File: src/rtl/condicionador_sensores.sv
// -----------------------------------------------------------------------------
// condicionador_sensores
//
// Sensor front-end for the irrigation controller. It turns the three raw
// tank-level switches into clean H/M/L levels. It also raises a latched error
// flag E for two causes: a physically impossible level pattern, or a fill
// command that produces no level change for too long.
//
// Ports
//   Clock       in   system clock, all state on the rising edge
//   Reset       in   synchronous, active-high reset (overrides everything)
//   raw_h/m/l   in   raw level switches, asynchronous to Clock
//   S_Enchendo  in   fill-valve command from the controller
//   Limpa_Erro  in   operator error-clear request (level-sampled)
//   H, M, L     out  debounced levels
//   E           out  error flag, high exactly while the FSM is in ERRO
//   Nivel[1:0]  out  encoded level: 0 empty, 1 L, 2 L+M, 3 L+M+H (0 if implausible)
//   Cod_Erro    out  latched cause: bit0 implausible sensors, bit1 fill timeout
// -----------------------------------------------------------------------------
module condicionador_sensores #(
  parameter int DEBOUNCE_CYCLES = 4,
  parameter int ERRO_CYCLES     = 8,
  parameter int FILL_TIMEOUT    = 16
) (
  input  logic       Clock,
  input  logic       Reset,
  input  logic       raw_h,
  input  logic       raw_m,
  input  logic       raw_l,
  input  logic       S_Enchendo,
  input  logic       Limpa_Erro,
  output logic       H,
  output logic       M,
  output logic       L,
  output logic       E,
  output logic [1:0] Nivel,
  output logic [1:0] Cod_Erro
);

  localparam int DBW = $clog2(DEBOUNCE_CYCLES + 1);
  localparam int PW  = $clog2(ERRO_CYCLES + 1);
  localparam int FW  = $clog2(FILL_TIMEOUT + 1);

  typedef enum logic [1:0] {
    ST_OK       = 2'd0,
    ST_SUSPEITO = 2'd1,
    ST_ERRO     = 2'd2
  } estado_t;

  // Channel index: 2 = high, 1 = mid, 0 = low.
  logic [2:0]     s1_q, s2_q;
  logic [2:0]     deb_q, deb_d;
  logic [DBW-1:0] dbc_q [3];
  logic [DBW-1:0] dbc_d [3];

  estado_t        state_q, state_d;
  logic [PW-1:0]  pers_q, pers_d;
  logic [FW-1:0]  fill_q, fill_d;
  logic [1:0]     cod_q, cod_d;

  logic implaus;
  logic deb_change;
  logic pers_hit;
  logic fill_hit;

  // Debounce: the counter tracks how many consecutive edges the synchronised
  // input has disagreed with the debounced value. Reaching the threshold
  // takes the new value; any agreeing edge restarts the count.
  always_comb begin
    deb_d = deb_q;
    for (int i = 0; i < 3; i++) begin
      dbc_d[i] = '0;
      if (s2_q[i] != deb_q[i]) begin
        if (dbc_q[i] == DBW'(DEBOUNCE_CYCLES - 1)) begin
          deb_d[i] = s2_q[i];
          dbc_d[i] = '0;
        end else begin
          dbc_d[i] = dbc_q[i] + DBW'(1);
        end
      end
    end
  end

  // A switch above cannot be wet while a switch below it is dry.
  assign implaus = (deb_q[2] & ~deb_q[1]) | (deb_q[2] & ~deb_q[0]) |
                   (deb_q[1] & ~deb_q[0]);

  always_comb begin
    Nivel = 2'd0;
    if (!implaus) begin
      if (deb_q[2] & deb_q[1] & deb_q[0]) Nivel = 2'd3;
      else if (deb_q[1] & deb_q[0])       Nivel = 2'd2;
      else if (deb_q[0])                  Nivel = 2'd1;
      else                                Nivel = 2'd0;
    end
  end

  // A debounced level flip this edge counts as the tank responding to filling.
  assign deb_change = (deb_d != deb_q);

  always_comb begin
    state_d  = state_q;
    pers_d   = pers_q;
    fill_d   = fill_q;
    cod_d    = cod_q;
    pers_hit = 1'b0;
    fill_hit = 1'b0;
    case (state_q)
      ST_OK, ST_SUSPEITO: begin
        // Persistence counter: starts at 1 on the first implausible edge.
        if (implaus) begin
          if (pers_q < PW'(ERRO_CYCLES)) pers_d = pers_q + PW'(1);
          pers_hit = (pers_d == PW'(ERRO_CYCLES));
        end else begin
          pers_d = '0;
        end
        // Fill timer: only counts while filling with no visible progress.
        if (!S_Enchendo || deb_change || (Nivel == 2'd3)) begin
          fill_d = '0;
        end else if (fill_q < FW'(FILL_TIMEOUT)) begin
          fill_d = fill_q + FW'(1);
        end
        fill_hit = (fill_d == FW'(FILL_TIMEOUT));

        if (pers_hit || fill_hit) begin
          state_d = ST_ERRO;
          cod_d   = {fill_hit, pers_hit};
          pers_d  = '0;
          fill_d  = '0;
        end else if (implaus) begin
          state_d = ST_SUSPEITO;
        end else begin
          state_d = ST_OK;
        end
      end
      ST_ERRO: begin
        pers_d = '0;
        fill_d = '0;
        // Clearing is refused while the sensors still disagree.
        if (Limpa_Erro && !implaus) begin
          state_d = ST_OK;
          cod_d   = 2'b00;
        end
      end
      default: begin
        state_d = ST_OK;
        pers_d  = '0;
        fill_d  = '0;
        cod_d   = 2'b00;
      end
    endcase
  end

  always_ff @(posedge Clock) begin
    if (Reset) begin
      s1_q    <= '0;
      s2_q    <= '0;
      deb_q   <= '0;
      for (int i = 0; i < 3; i++) dbc_q[i] <= '0;
      state_q <= ST_OK;
      pers_q  <= '0;
      fill_q  <= '0;
      cod_q   <= 2'b00;
    end else begin
      s1_q    <= {raw_h, raw_m, raw_l};
      s2_q    <= s1_q;
      deb_q   <= deb_d;
      for (int i = 0; i < 3; i++) dbc_q[i] <= dbc_d[i];
      state_q <= state_d;
      pers_q  <= pers_d;
      fill_q  <= fill_d;
      cod_q   <= cod_d;
    end
  end

  assign H        = deb_q[2];
  assign M        = deb_q[1];
  assign L        = deb_q[0];
  assign E        = (state_q == ST_ERRO);
  assign Cod_Erro = cod_q;

endmodule

File: config.mk
export PLATFORM = ihp-sg13g2
export DESIGN_NAME = condicionador_sensores
export DESIGN_NICKNAME = d
export VERILOG_FILES = /design/src/rtl/condicionador_sensores.sv
export SDC_FILE = /design/constraint.sdc
export NUM_CORES = 1
export LEC_CHECK = 0
export BUFFER_PORTS_ARGS = -buffer_cell sg13g2_buf_2
export CORE_MARGIN = 20
export CORE_UTILIZATION = 59
export CTS_BUF_LIST = sg13g2_buf_4
export DETAILED_ROUTE_END_ITERATION = 12
export GPL_ROUTABILITY_DRIVEN = 0
export HOLD_SLACK_MARGIN = 0.02
export PLACE_DENSITY = 0.83
export REMOVE_ABC_BUFFERS = 1
export SETUP_SLACK_MARGIN = 0.15
export SLEW_MARGIN = 20
export SYNTH_ARGS = -nofsm -noshare
export SYNTH_HDL_FRONTEND = slang
export SYNTH_SLANG_ARGS = --single-unit
export TNS_END_PERCENT = 30
File: constraint.sdc
create_clock -name Clock -period 1.2 [get_ports Clock]
set_input_delay 0.18 -clock Clock [delete_from_list [all_inputs] [get_ports Clock]]
set_output_delay 0.18 -clock Clock [all_outputs]
set_load 0.005 [all_outputs]
==> results of run 1 <==
==> layout make-up <==
| type | instances | area [µm²] | share of cell area [%] |
|---|---|---|---|
| Tie cell | 31 | 225.0 | 7.159 |
| Multi-Input combinational cell | 97 | 974.3 | 31.00 |
| Clock inverter | 1 | 5.443 | 0.1732 |
| Timing Repair Buffer | 30 | 244.9 | 7.794 |
| Inverter | 7 | 38.10 | 1.212 |
| Sequential cell | 31 | 1524 | 48.50 |
| Clock buffer | 9 | 130.6 | 4.157 |
==> critical path, delay by kind of cell, from the launching register on <==
kind,cells,cell delay [ps]
AND/OR/NAND/NOR,3,510
XOR/XNOR,1,130
AO/OA/AOI/OAI,1,70
flip-flops,1,210
==> synthesized netlist by cell type, types with 2 or more instances <==
| cell type | number | area (µm²) |
|---|---|---|
| nand3_1 | 2 | 18.14 |
| xor2_1 | 2 | 29.03 |
| o21ai_1 | 7 | 63.50 |
| nor3_1 | 15 | 136.1 |
| nand2_1 | 13 | 94.35 |
| nor2b_1 | 12 | 108.9 |
| buf_1 | 2 | 14.52 |
| nor2_1 | 14 | 101.6 |
| xnor2_1 | 9 | 130.6 |
| dfrbpq_1 | 31 | 1519 |
| inv_1 | 7 | 38.10 |
| a21oi_1 | 9 | 81.65 |
| a22oi_1 | 2 | 21.70 |
| and3_1 | 2 | 25.40 |
==> cells by family after synthesis <==
| kind of cell | share of synthesized area, % |
|---|---|
| buffers and inverters | 2.083 |
| xor gates and xnor gates | 6.322 |
| and+or+nand+nor | 24.57 |
| DFF | 60.13 |
| other | 0.2874 |
| AOI/OAI and AO/OA | 6.606 |
==> registers in the layout (all words and copies together) (netlist names) <==
name and count:
dbc_q 9, deb_q 3, state_q 2, fill_q 5, pers_q 4, s2_q 3, s1_q 3, Cod_Erro 2
==> worst max-delay path by stage <==
stage / start / endpoint / depth (start not counted)
floorplan: deb_q[2]$_SDFF_PP0_ / pers_q[0]$_SDFF_PP0_ / 5
detailed placement: deb_q[1]$_SDFF_PP0_ / pers_q[0]$_SDFF_PP0_ / 5
CTS: deb_q[1]$_SDFF_PP0_ / state_q[1]$_SDFFE_PP0P_ / 5
global route: deb_q[1]$_SDFF_PP0_ / fill_q[1]$_SDFF_PP0_ / 7
global placement: deb_q[1]$_SDFF_PP0_ / pers_q[0]$_SDFF_PP0_ / 5
finish: deb_q[1]$_SDFF_PP0_ / state_q[1]$_SDFFE_PP0P_ / 5
==> power by group <==
part | internal [mW] | switching, mW
combinational | 0.0206 | 0.0321
sequential | 1.41 | 0.00560
clock | 0.276 | 0.217
total | 1.71 | 0.255
==> what timing repair did <==
item,in CTS,in global routing
hold endpoints to repair,0,0
pin swaps,4,6
setup endpoints to repair,12,13
setup buffers,3,8
resized for setup,3,5
cloned,0,0
==> per-layer routing <==
layer	vias up	wire length, µm	share of wire [%]	global-route usage (%)
Metal3	16	1648	43	7.935
Metal5	-	0	0	0
Metal2	477	2111	56	13.79
Metal1	597	-	-	-
Metal4	0	43	1.1	0
==> stage by stage <==
stage               setup WS (ps)  power, mW  hold slack, ps  cell area [µm²]  utilization (%)
finish                      155.6      1.965           117.6             3143            80.19
global route                93.13      2.030           101.2             3143            80.19
CTS                         149.9      1.980           109.1             3068            78.29
detailed placement          17.89      1.481           256.1             2892            73.80
global placement            88.42      1.479           248.8             2892            73.80
floorplan                   138.7      1.462           232.7             2729                -
==> flow_summary_export.csv, run 1 <==
group,metric,value,unit
clocking,cts-root-buf,"buf_4",
clocking,cts_buffers,9,
power,p_leak,64.08,nW
floorplan,core-area,3919,µm²
synthesis,ys_ff_latch,31,
critical_path,r2r_slack,160,ps
synthesis,yosysSeqAreaShare,60.13,%
clocking,path_clk_slew,30,ps
timing,fin_crit,1044,ps
critical_path,reg2regPathDepth,5,
routing,vias_per_cell,5.291,
floorplan,fp.dieArea,11110,µm²
timing,tightest_slew,211.0,ps
clocking,hold_buffers,0,
timing,max_slew_margin,91.59,%
worst_hold_path,hold_depth,2,
synthesis,netlist_area,2526,µm²
floorplan,ios,15,
worst_hold_path,hold_end,"s1_q[2]$_SDFF_PP0_",
run,cap_violations,0,
grt,grt_pass1_wl,6120,µm
finish,drive_above_1_share,17.48,%
timing,timing.setup.tns,0,ps
finish,final_nets,214,
finish,n_antenna_cell,0,
floorplan,tap_cells,0,
finish,fillers,161,
grt,antenna_found_initial,0,
critical_path,endpoint_kind,"flop",
critical_path,crit_arrival,1130,ps
timing,timing.final.max_slew_violations,0,
clocking,insertion_delay,210,ps
clocking,cts_sinks,31,
routing,postRouteAntennaNets,0,
critical_path,r2r-start,"deb_q[1]$_SDFF_PP0_",
synthesis,yosys_warnings,2,
floorplan,num_rows,16,
clocking,cts_max_path_buffers,2,
run_status,status,"completed",
grt,grt_pass1_vias,1099,
synthesis,synth_area_per_cell,18.30,µm²
critical_path,required,1280,ps
clocking,cts.htree.levels,3,
critical_path,critPathSlowestCell,"or4_1",
clocking,cts_tree,"built",
routing,routed_wirelength,3803,µm
finish,final_cells,206,
synthesis,postSynthCellCount,138,
placed_design,dp.cells,185,
routing,drc,0,
synthesis,synthFlopType,"dfrbpq_1",
timing,skew,3.024,ps
floorplan,die_w,105.4,µm
critical_path,worstReg2RegEnd,"state_q[1]$_SDFFE_PP0P_",
routing,drt_first_pass_iters,4,
finish,layout_common_cells,"31 x tiehi, 28 x dfrbpq_1, 15 x buf_2, 15 x buf_1, 14 x nor2_1",
power,irDropWorstVdd,0.004334,V
power,power_density,625.3,nW/µm²
placed_design,portBuffers,14,
timing,setup_viol,0,
placed_design,hpwl,2833,µm
critical_path,critPathMaxStageDelay,240,ps
routing,vias,1090,
timing,drv_fanout,0,
timing,max_freq,957.5,MHz
routing,routedWlPerCell,18.46,µm
grt,overflow,0,
critical_path,worstPathCellList,"xnor2_1 -> nor3_2 -> or4_1 -> or3_2 -> a21oi_1",
synthesis,ys_types,25,
grt,gr-usage-all-layers,5.236,%
critical_path,crit_type,"flop to flop",
critical_path,critPathLaunchType,"flop",
finish,final_common_cell,"tiehi",
finish,syn_to_final_growth,24.43,%
worst_hold_path,hp-start,"raw_h",
floorplan,die_h,105.4,µm
routing,drtIter0Drc,50,
floorplan,initial_core_util,64.44,%
grt,grt_max_degree,9,
critical_path,crit_fanout,5,
worst_hold_path,hold_class,"input port to flop",
timing,rsz0062_at_grt,"true",
timing,fin_crit_sh,87.03,%
timing,finalHoldViolCount,0,
No activity file was read; power rests on OpenSTA's default activity.
==> run 2: changes to the inputs <==
- clock period: 1.2 -> 1.02 ns (I/O delays scaled with it)
==> flow_summary_export.csv, run 2 (synthesis gave the netlist of run 1 again) <==
group,metric,value,unit
critical_path,crit_arrival,1190,ps
floorplan,ios,15,
clocking,path_clk_slew,40,ps
critical_path,crit_type,"flop to flop",
critical_path,required,1110,ps
timing,fin_hold_ws,76.35,ps
critical_path,crit_fanout,5,
timing,drv_fanout,0,
floorplan,initial_core_util,64.44,%
clocking,cts_max_path_buffers,2,
critical_path,r2r-start,"fill_q[0]$_SDFF_PP0_",
grt,overflow,0,
critical_path,critPathLaunch,"fill_q[0]$_SDFF_PP0_",
power,power,2.350,mW
grt,grt_pass1_vias,1260,
finish,reg.largest.list,"dbc_q: 9 flops, fill_q: 5 flops, pers_q: 4 flops",
power,seqPwrFrac,71.1,%
clocking,insertion_delay,210,ps
clocking,cts-root-buf,"buf_4",
critical_path,critPathMaxStageDelay,180,ps
timing,max_slew_margin,92.68,%
clocking,cts_sinks,31,
placed_design,hpwl,3293,µm
critical_path,critPathLaunchType,"flop",
finish,drive_above_1_share,26.18,%
critical_path,critPathSlowestCell,"dfrbpq_1",
routing,vias,1280,
worst_hold_path,hold_class,"input port to flop",
critical_path,worstReg2RegEnd,"pers_q[0]$_SDFF_PP0_",
power,internal-power,2.025,mW
timing,finalHoldViolCount,0,
finish,n_antenna_cell,0,
critical_path,crit_family,"buffers and inverters",
routing,routed_wirelength,5086,µm
critical_path,worstPathCellList,"buf_1 -> nor4_2 -> a22oi_1 -> buf_1 -> o21ai_1 -> buf_2 -> nor3_2",
clocking,cts_tree,"built",
finish,top_register,"dbc_q",
timing,timing.setup.tns,-482.7,ps
routing,drtIter0Drc,142,
placed_design,dpl_cell_area,3061,µm²
finish,largest_reg_flops,9,
clocking,cts.htree.levels,3,
floorplan,die_w,105.4,µm
power,switching_share,13.83,%
finish,layout_common_cells,"36 x buf_1, 31 x tiehi, 21 x dfrbpq_1",
finish,multi_input_area,1049,µm²
routing,routedWlPerCell,21.83,µm
power,p_clk_share,25.3,%
timing,tightest_slew,183.6,ps
timing,skew,5.868,ps
power,p_leak,53.28,nW
floorplan,die_h,105.4,µm
grt,antenna_found_initial,0,
routing,postRouteAntennaNets,0,
critical_path,crit_path_frequent_cell,"buf_1",
critical_path,r2r_slack,-80,ps
power,irDropWorstVdd,0.009437,V
run_status,status,"complete, but fails checks",
critical_path,reg2regPathDepth,7,
timing,setup_viol,9,
timing,rsz0062_at_grt,"true",
finish,final_area,3451,µm²
critical_path,worst-path-buf-inv,3,
critical_path,crit_end,"pers_q[0]$_SDFF_PP0_",
timing,setup_ws,-77.41,ps
finish,syn_to_final_growth,36.64,%
power,switching_power,0.3251,mW
finish,fillers,122,
timing,max_freq,911.2,MHz
routing,vias_per_cell,5.494,
timing,fin_crit_sh,107.6,%
routing,drc,0,
floorplan,fp.dieArea,11110,µm²
floorplan,num_rows,16,
clocking,hold_buffers,0,
timing,timing.final.max_slew_violations,0,
critical_path,cp.depth,7,
power,p_comb_share,3.5,%
run,cap_violations,0,
run_status,violations,"setup timing",
floorplan,core-area,3919,µm²
clocking,cts_buffers,9,
routing,drt_first_pass_iters,4,
grt,grt_max_degree,9,
critical_path,endpoint_kind,"flop",
finish,final_nets,241,
timing,fin_crit,1097,ps
power,power_density,681.1,nW/µm²
finish,regArea,1537,µm²
grt,gr-usage-all-layers,6.270,%
grt,grt_pass1_wl,7430,µm
finish,final_common_cell,"buf_1",
placed_design,portBuffers,14,
floorplan,tap_cells,0,
==> run 2: changes by cell type in the layout (fill, tap and decap cells not counted), sizes merged <==
cell  change
buf      +27
==> run 2: final cells by class <==
type | instances | share of cell area (%)
Inverter | 7 | 1.104
Clock inverter | 1 | 0.1577
Timing Repair Buffer | 57 | 13.51
Tie cell | 31 | 6.519
Multi-Input combinational cell | 97 | 30.39
Clock buffer | 9 | 3.785
Sequential cell | 31 | 44.53
==> run 2: what timing repair did <==
item	in CTS	in global routing
resized for setup	22	12
pin swaps	21	16
setup buffers	8	7
endpoints found under the setup margin	15	19
==> run 2: worst min-delay path by stage <==
stage	from	end	depth (start not counted)
after floorplan	Reset	Cod_Erro[0]$_SDFFE_PP0P_	1
after global placement	s1_q[1]$_SDFF_PP0_	s2_q[1]$_SDFF_PP0_	1
after detailed placement	s1_q[2]$_SDFF_PP0_	s2_q[2]$_SDFF_PP0_	1
after CTS	Reset	s1_q[2]$_SDFF_PP0_	2
after global routing	Reset	s1_q[2]$_SDFF_PP0_	2
final	Reset	s1_q[2]$_SDFF_PP0_	2
==> run 2: power by group through the flow <==
stage / Clock (mW) / Sequential (mW) / Combinational [mW]
2_1_floorplan: 0 / 1.68 / 0.0361
3_3_place_gp: 0 / 1.68 / 0.0624
3_5_place_dp: 0 / 1.69 / 0.0651
4_1_cts: 0.604 / 1.67 / 0.0747
5_1_grt: 0.661 / 1.67 / 0.0930
6_report: 0.595 / 1.67 / 0.0833
==> run 2: stage by stage <==
stage / setup slack, ps / utilization [%] / cells
floorplan: -41.32 / - / 166
global placement: -22.81 / 78.10 / 208
detailed placement: -40.97 / 78.10 / 208
CTS: -10.50 / 85.60 / 226
global route: -107.3 / 88.06 / 233
finish: -77.41 / 88.06 / 233
==> run 2: layer usage <==
metal,global-route usage [%],vias up,wire length [µm]
Metal2,17.46,567,2794
Metal5,0,-,0
Metal3,8.566,65,1880
Metal4,0.3133,0,411
Metal1,-,648,-
==> run 3: changes to the inputs <==
- ABC_AREA: default -> 1
- CORE_UTILIZATION: 59 -> 53
- CTS_CLUSTER_SIZE: default -> 5
- PLACE_DENSITY: 0.83 -> 0.78
- clock period: 1.02 -> 0.9 ns (I/O delays scaled with it)
==> flow_summary_export.csv, run 3 <==
group,metric,value,unit
routing,vias,1392,
floorplan,num_rows,17,
synthesis,synth.mux.area_fraction,0,%
floorplan,die_h,109.8,µm
routing,drtIter0Drc,51,
synthesis,ys_types,20,
routing,routed_wirelength,5101,µm
timing,fin_hold_ws,77.06,ps
timing,drv_fanout,0,
power,p_leak,74.86,nW
finish,top_register,"dbc_q",
finish,multi_input_area,1002,µm²
clocking,cts-root-buf,"buf_4",
synthesis,synth-xor-area-share,3.935,%
run,cap_violations,0,
critical_path,reg2regPathDepth,10,
grt,overflow,0,
synthesis,synth_common_cells,"31 x dfrbpq_1, 24 x nor2_1, 18 x nand2_1",
finish,largest_reg_flops,9,
routing,drc,0,
grt,gr-usage-all-layers,5.557,%
routing,vias_per_cell,5.175,
critical_path,worst-path-buf-inv,1,
floorplan,tap_cells,0,
timing,max_freq,887.4,MHz
timing,fin_crit,1127,ps
critical_path,crit_path_frequent_cell,"nand2_2",
grt,antenna_found_initial,0,
timing,timing.final.max_slew_violations,0,
critical_path,crit_family,"simple AND/OR/NAND/NOR gates",
synthesis,yosysMostFrequentCell,"dfrbpq_1",
finish,fillers,181,
synthesis,yosys_warnings,2,
critical_path,required,980,ps
run_status,violations,"setup timing",
critical_path,crit_type,"flop to flop",
synthesis,synth_compound_area_share,5.622,%
power,power_density,730.4,nW/µm²
critical_path,crit_arrival,1210,ps
critical_path,endpoint_kind,"flop",
timing,max_slew_margin,90.86,%
synthesis,netlist_area,2582,µm²
routing,drt_first_pass_iters,5,
placed_design,hpwl,3299,µm
critical_path,worstPathCellList,"inv_4 -> nand2_2 -> o21ai_1 -> nand2_2 -> nor2_2 -> a21oi_1 -> nand2_2 -> nor2_2 -> nand2b_2 -> nor2b_1",
placed_design,portBuffers,14,
synthesis,synth_simple_gate_area_share,26.63,%
critical_path,crit_fanout,5,
routing,routedWlPerCell,18.96,µm
critical_path,r2r_slack,-230,ps
finish,regArea,1531,µm²
timing,fin_crit_sh,125.2,%
worst_hold_path,hold_class,"input port to flop",
clocking,cts_tree,"built",
worst_hold_path,hold_depth,2,
floorplan,core-area,4473,µm²
finish,layout_common_cells,"53 x buf_1, 31 x tiehi, 24 x dfrbpq_1",
synthesis,synth_comb_area_leader,"simple AND/OR/NAND/NOR gates",
finish,final_nets,277,
critical_path,cp.depth,10,
grt,grt_max_degree,9,
timing,finalHoldViolCount,0,
clocking,cts.htree.levels,3,
timing,setup_viol,13,
clocking,cts_max_path_buffers,2,
synthesis,synth_area_per_cell,16.55,µm²
clocking,cts_sinks,31,
clocking,path_clk_slew,40,ps
timing,skew,7.049,ps
synthesis,synth_area_leaders,"dfrbpq_1 59%, nor2_1 6.7%, nand2_1 5.1%",
floorplan,ios,15,
timing,tightest_slew,229.1,ps
clocking,hold_buffers,0,
power,irDropWorstVdd,0.005814,V
synthesis,postSynthCellCount,156,
finish,syn_to_final_growth,41.46,%
synthesis,synth_area_leader_cell,"dfrbpq_1",
floorplan,fp.dieArea,12050,µm²
finish,n_antenna_cell,0,
critical_path,critPathMaxStageDelay,220,ps
timing,setup_ws,-226.9,ps
finish,final_common_cell,"buf_1",
floorplan,die_w,109.8,µm
clocking,insertion_delay,210,ps
timing,rsz0062_at_grt,"true",
critical_path,critPathSlowestCell,"dfrbpq_2",
run_status,status,"complete, but fails checks",
synthesis,synthFlopType,"dfrbpq_1",
synthesis,yosysTopAreaCellShare,58.82,%
grt,grt_pass1_wl,7394,µm
routing,postRouteAntennaNets,0,
synthesis,ys_ff_latch,31,
critical_path,critPathLaunchType,"flop",
finish,final_cells,269,
placed_design,dp.cells,246,
floorplan,initial_core_util,57.73,%
grt,grt_pass1_vias,1306,
finish,reg.largest.list,"dbc_q: 9 flops, fill_q: 5 flops, pers_q: 4 flops",
synthesis,yosysSeqAreaShare,58.82,%
clocking,cts_buffers,9,
finish,drive_above_1_share,26.02,%
## run 3: cell types whose count changed after synthesis, moves of 5 or more
cell	previous run	this run
nand2_2	0	6
inv_1	7	17
nand2_1	13	18
nand3_1	2	10
nor3_1	15	5
nor2_1	14	24
## run 3: layout make-up
cell class	instances	share of cell area, %
clock buffer	9	3.577
clock inverter	1	0.1490
inverter	19	3.428
multi-input combinational	104	27.42
sequential	31	41.93
tie	31	6.160
timing repair buffer	74	17.34
## run 3: cells by family (layout without fill, tap and decap cells)
group                  count (synthesis)  count (layout)
AO/OA/AOI/OAI                         16              16
XOR/XNOR                               7               7
buffers and inverters                 20             103
flip-flops                            31              31
other                                  1              31
AND/OR/NAND/NOR                       81              81
## run 3: worst reg2reg max path, stage delays in order, from the launching register on
cell and delay [ps]:
dfrbpq_2 220, inv_4 40, nand2_2 40, o21ai_1 120, nand2_2 90, nor2_2 50
a21oi_1 100, nand2_2 90, nor2_2 80, nand2b_2 110, nor2b_1 70
## run 3: timing repair
action,4_1_cts,5_1_grt
pin swaps,6,20
resized for setup,19,21
cloned,0,0
setup buffers,8,5
setup endpoints to repair,22,27
## run 3: final timing paths
path,start,endpoint
worst min register to register,s1_q[2]$_SDFF_PP0_,s2_q[2]$_SDFF_PP0_
worst max register to register,deb_q[1]$_SDFF_PP0_,fill_q[3]$_SDFF_PP0_
worst min-delay path,raw_h,s1_q[2]$_SDFF_PP0_
worst max-delay path,deb_q[1]$_SDFF_PP0_,fill_q[3]$_SDFF_PP0_
## run 3: routing by layer
metal,global-route usage [%],vias up,wire length (µm),part of all wire [%]
Metal1,-,710,-,-
Metal2,15.40,618,2878,56
Metal3,7.829,62,1922,38
Metal4,0,2,290,5.7
Metal5,0,-,9,0.18
## run 3: where the power goes
part | switching [mW] | internal, mW
clock | 0.317 | 0.368
combinational | 0.0540 | 0.0371
sequential | 0.00646 | 1.89
total | 0.377 | 2.29
## run 3: per-stage QoR
| stage | utilization [%] | power [mW] | instance area, µm² | setup slack (ps) | TNS, ps |
|---|---|---|---|---|---|
| 2_1_floorplan | - | 1.954 | 2792 | -101.8 | -1130 |
| 3_3_place_gp | 72.90 | 1.986 | 3260 | -169.8 | -1877 |
| 3_5_place_dp | 72.90 | 1.989 | 3260 | -228.2 | -2546 |
| 4_1_cts | 78.58 | 2.666 | 3514 | -198.5 | -2131 |
| 5_1_grt | 81.66 | 2.765 | 3652 | -310.6 | -3778 |
| 6_report | 81.66 | 2.668 | 3652 | -226.9 | -2691 |
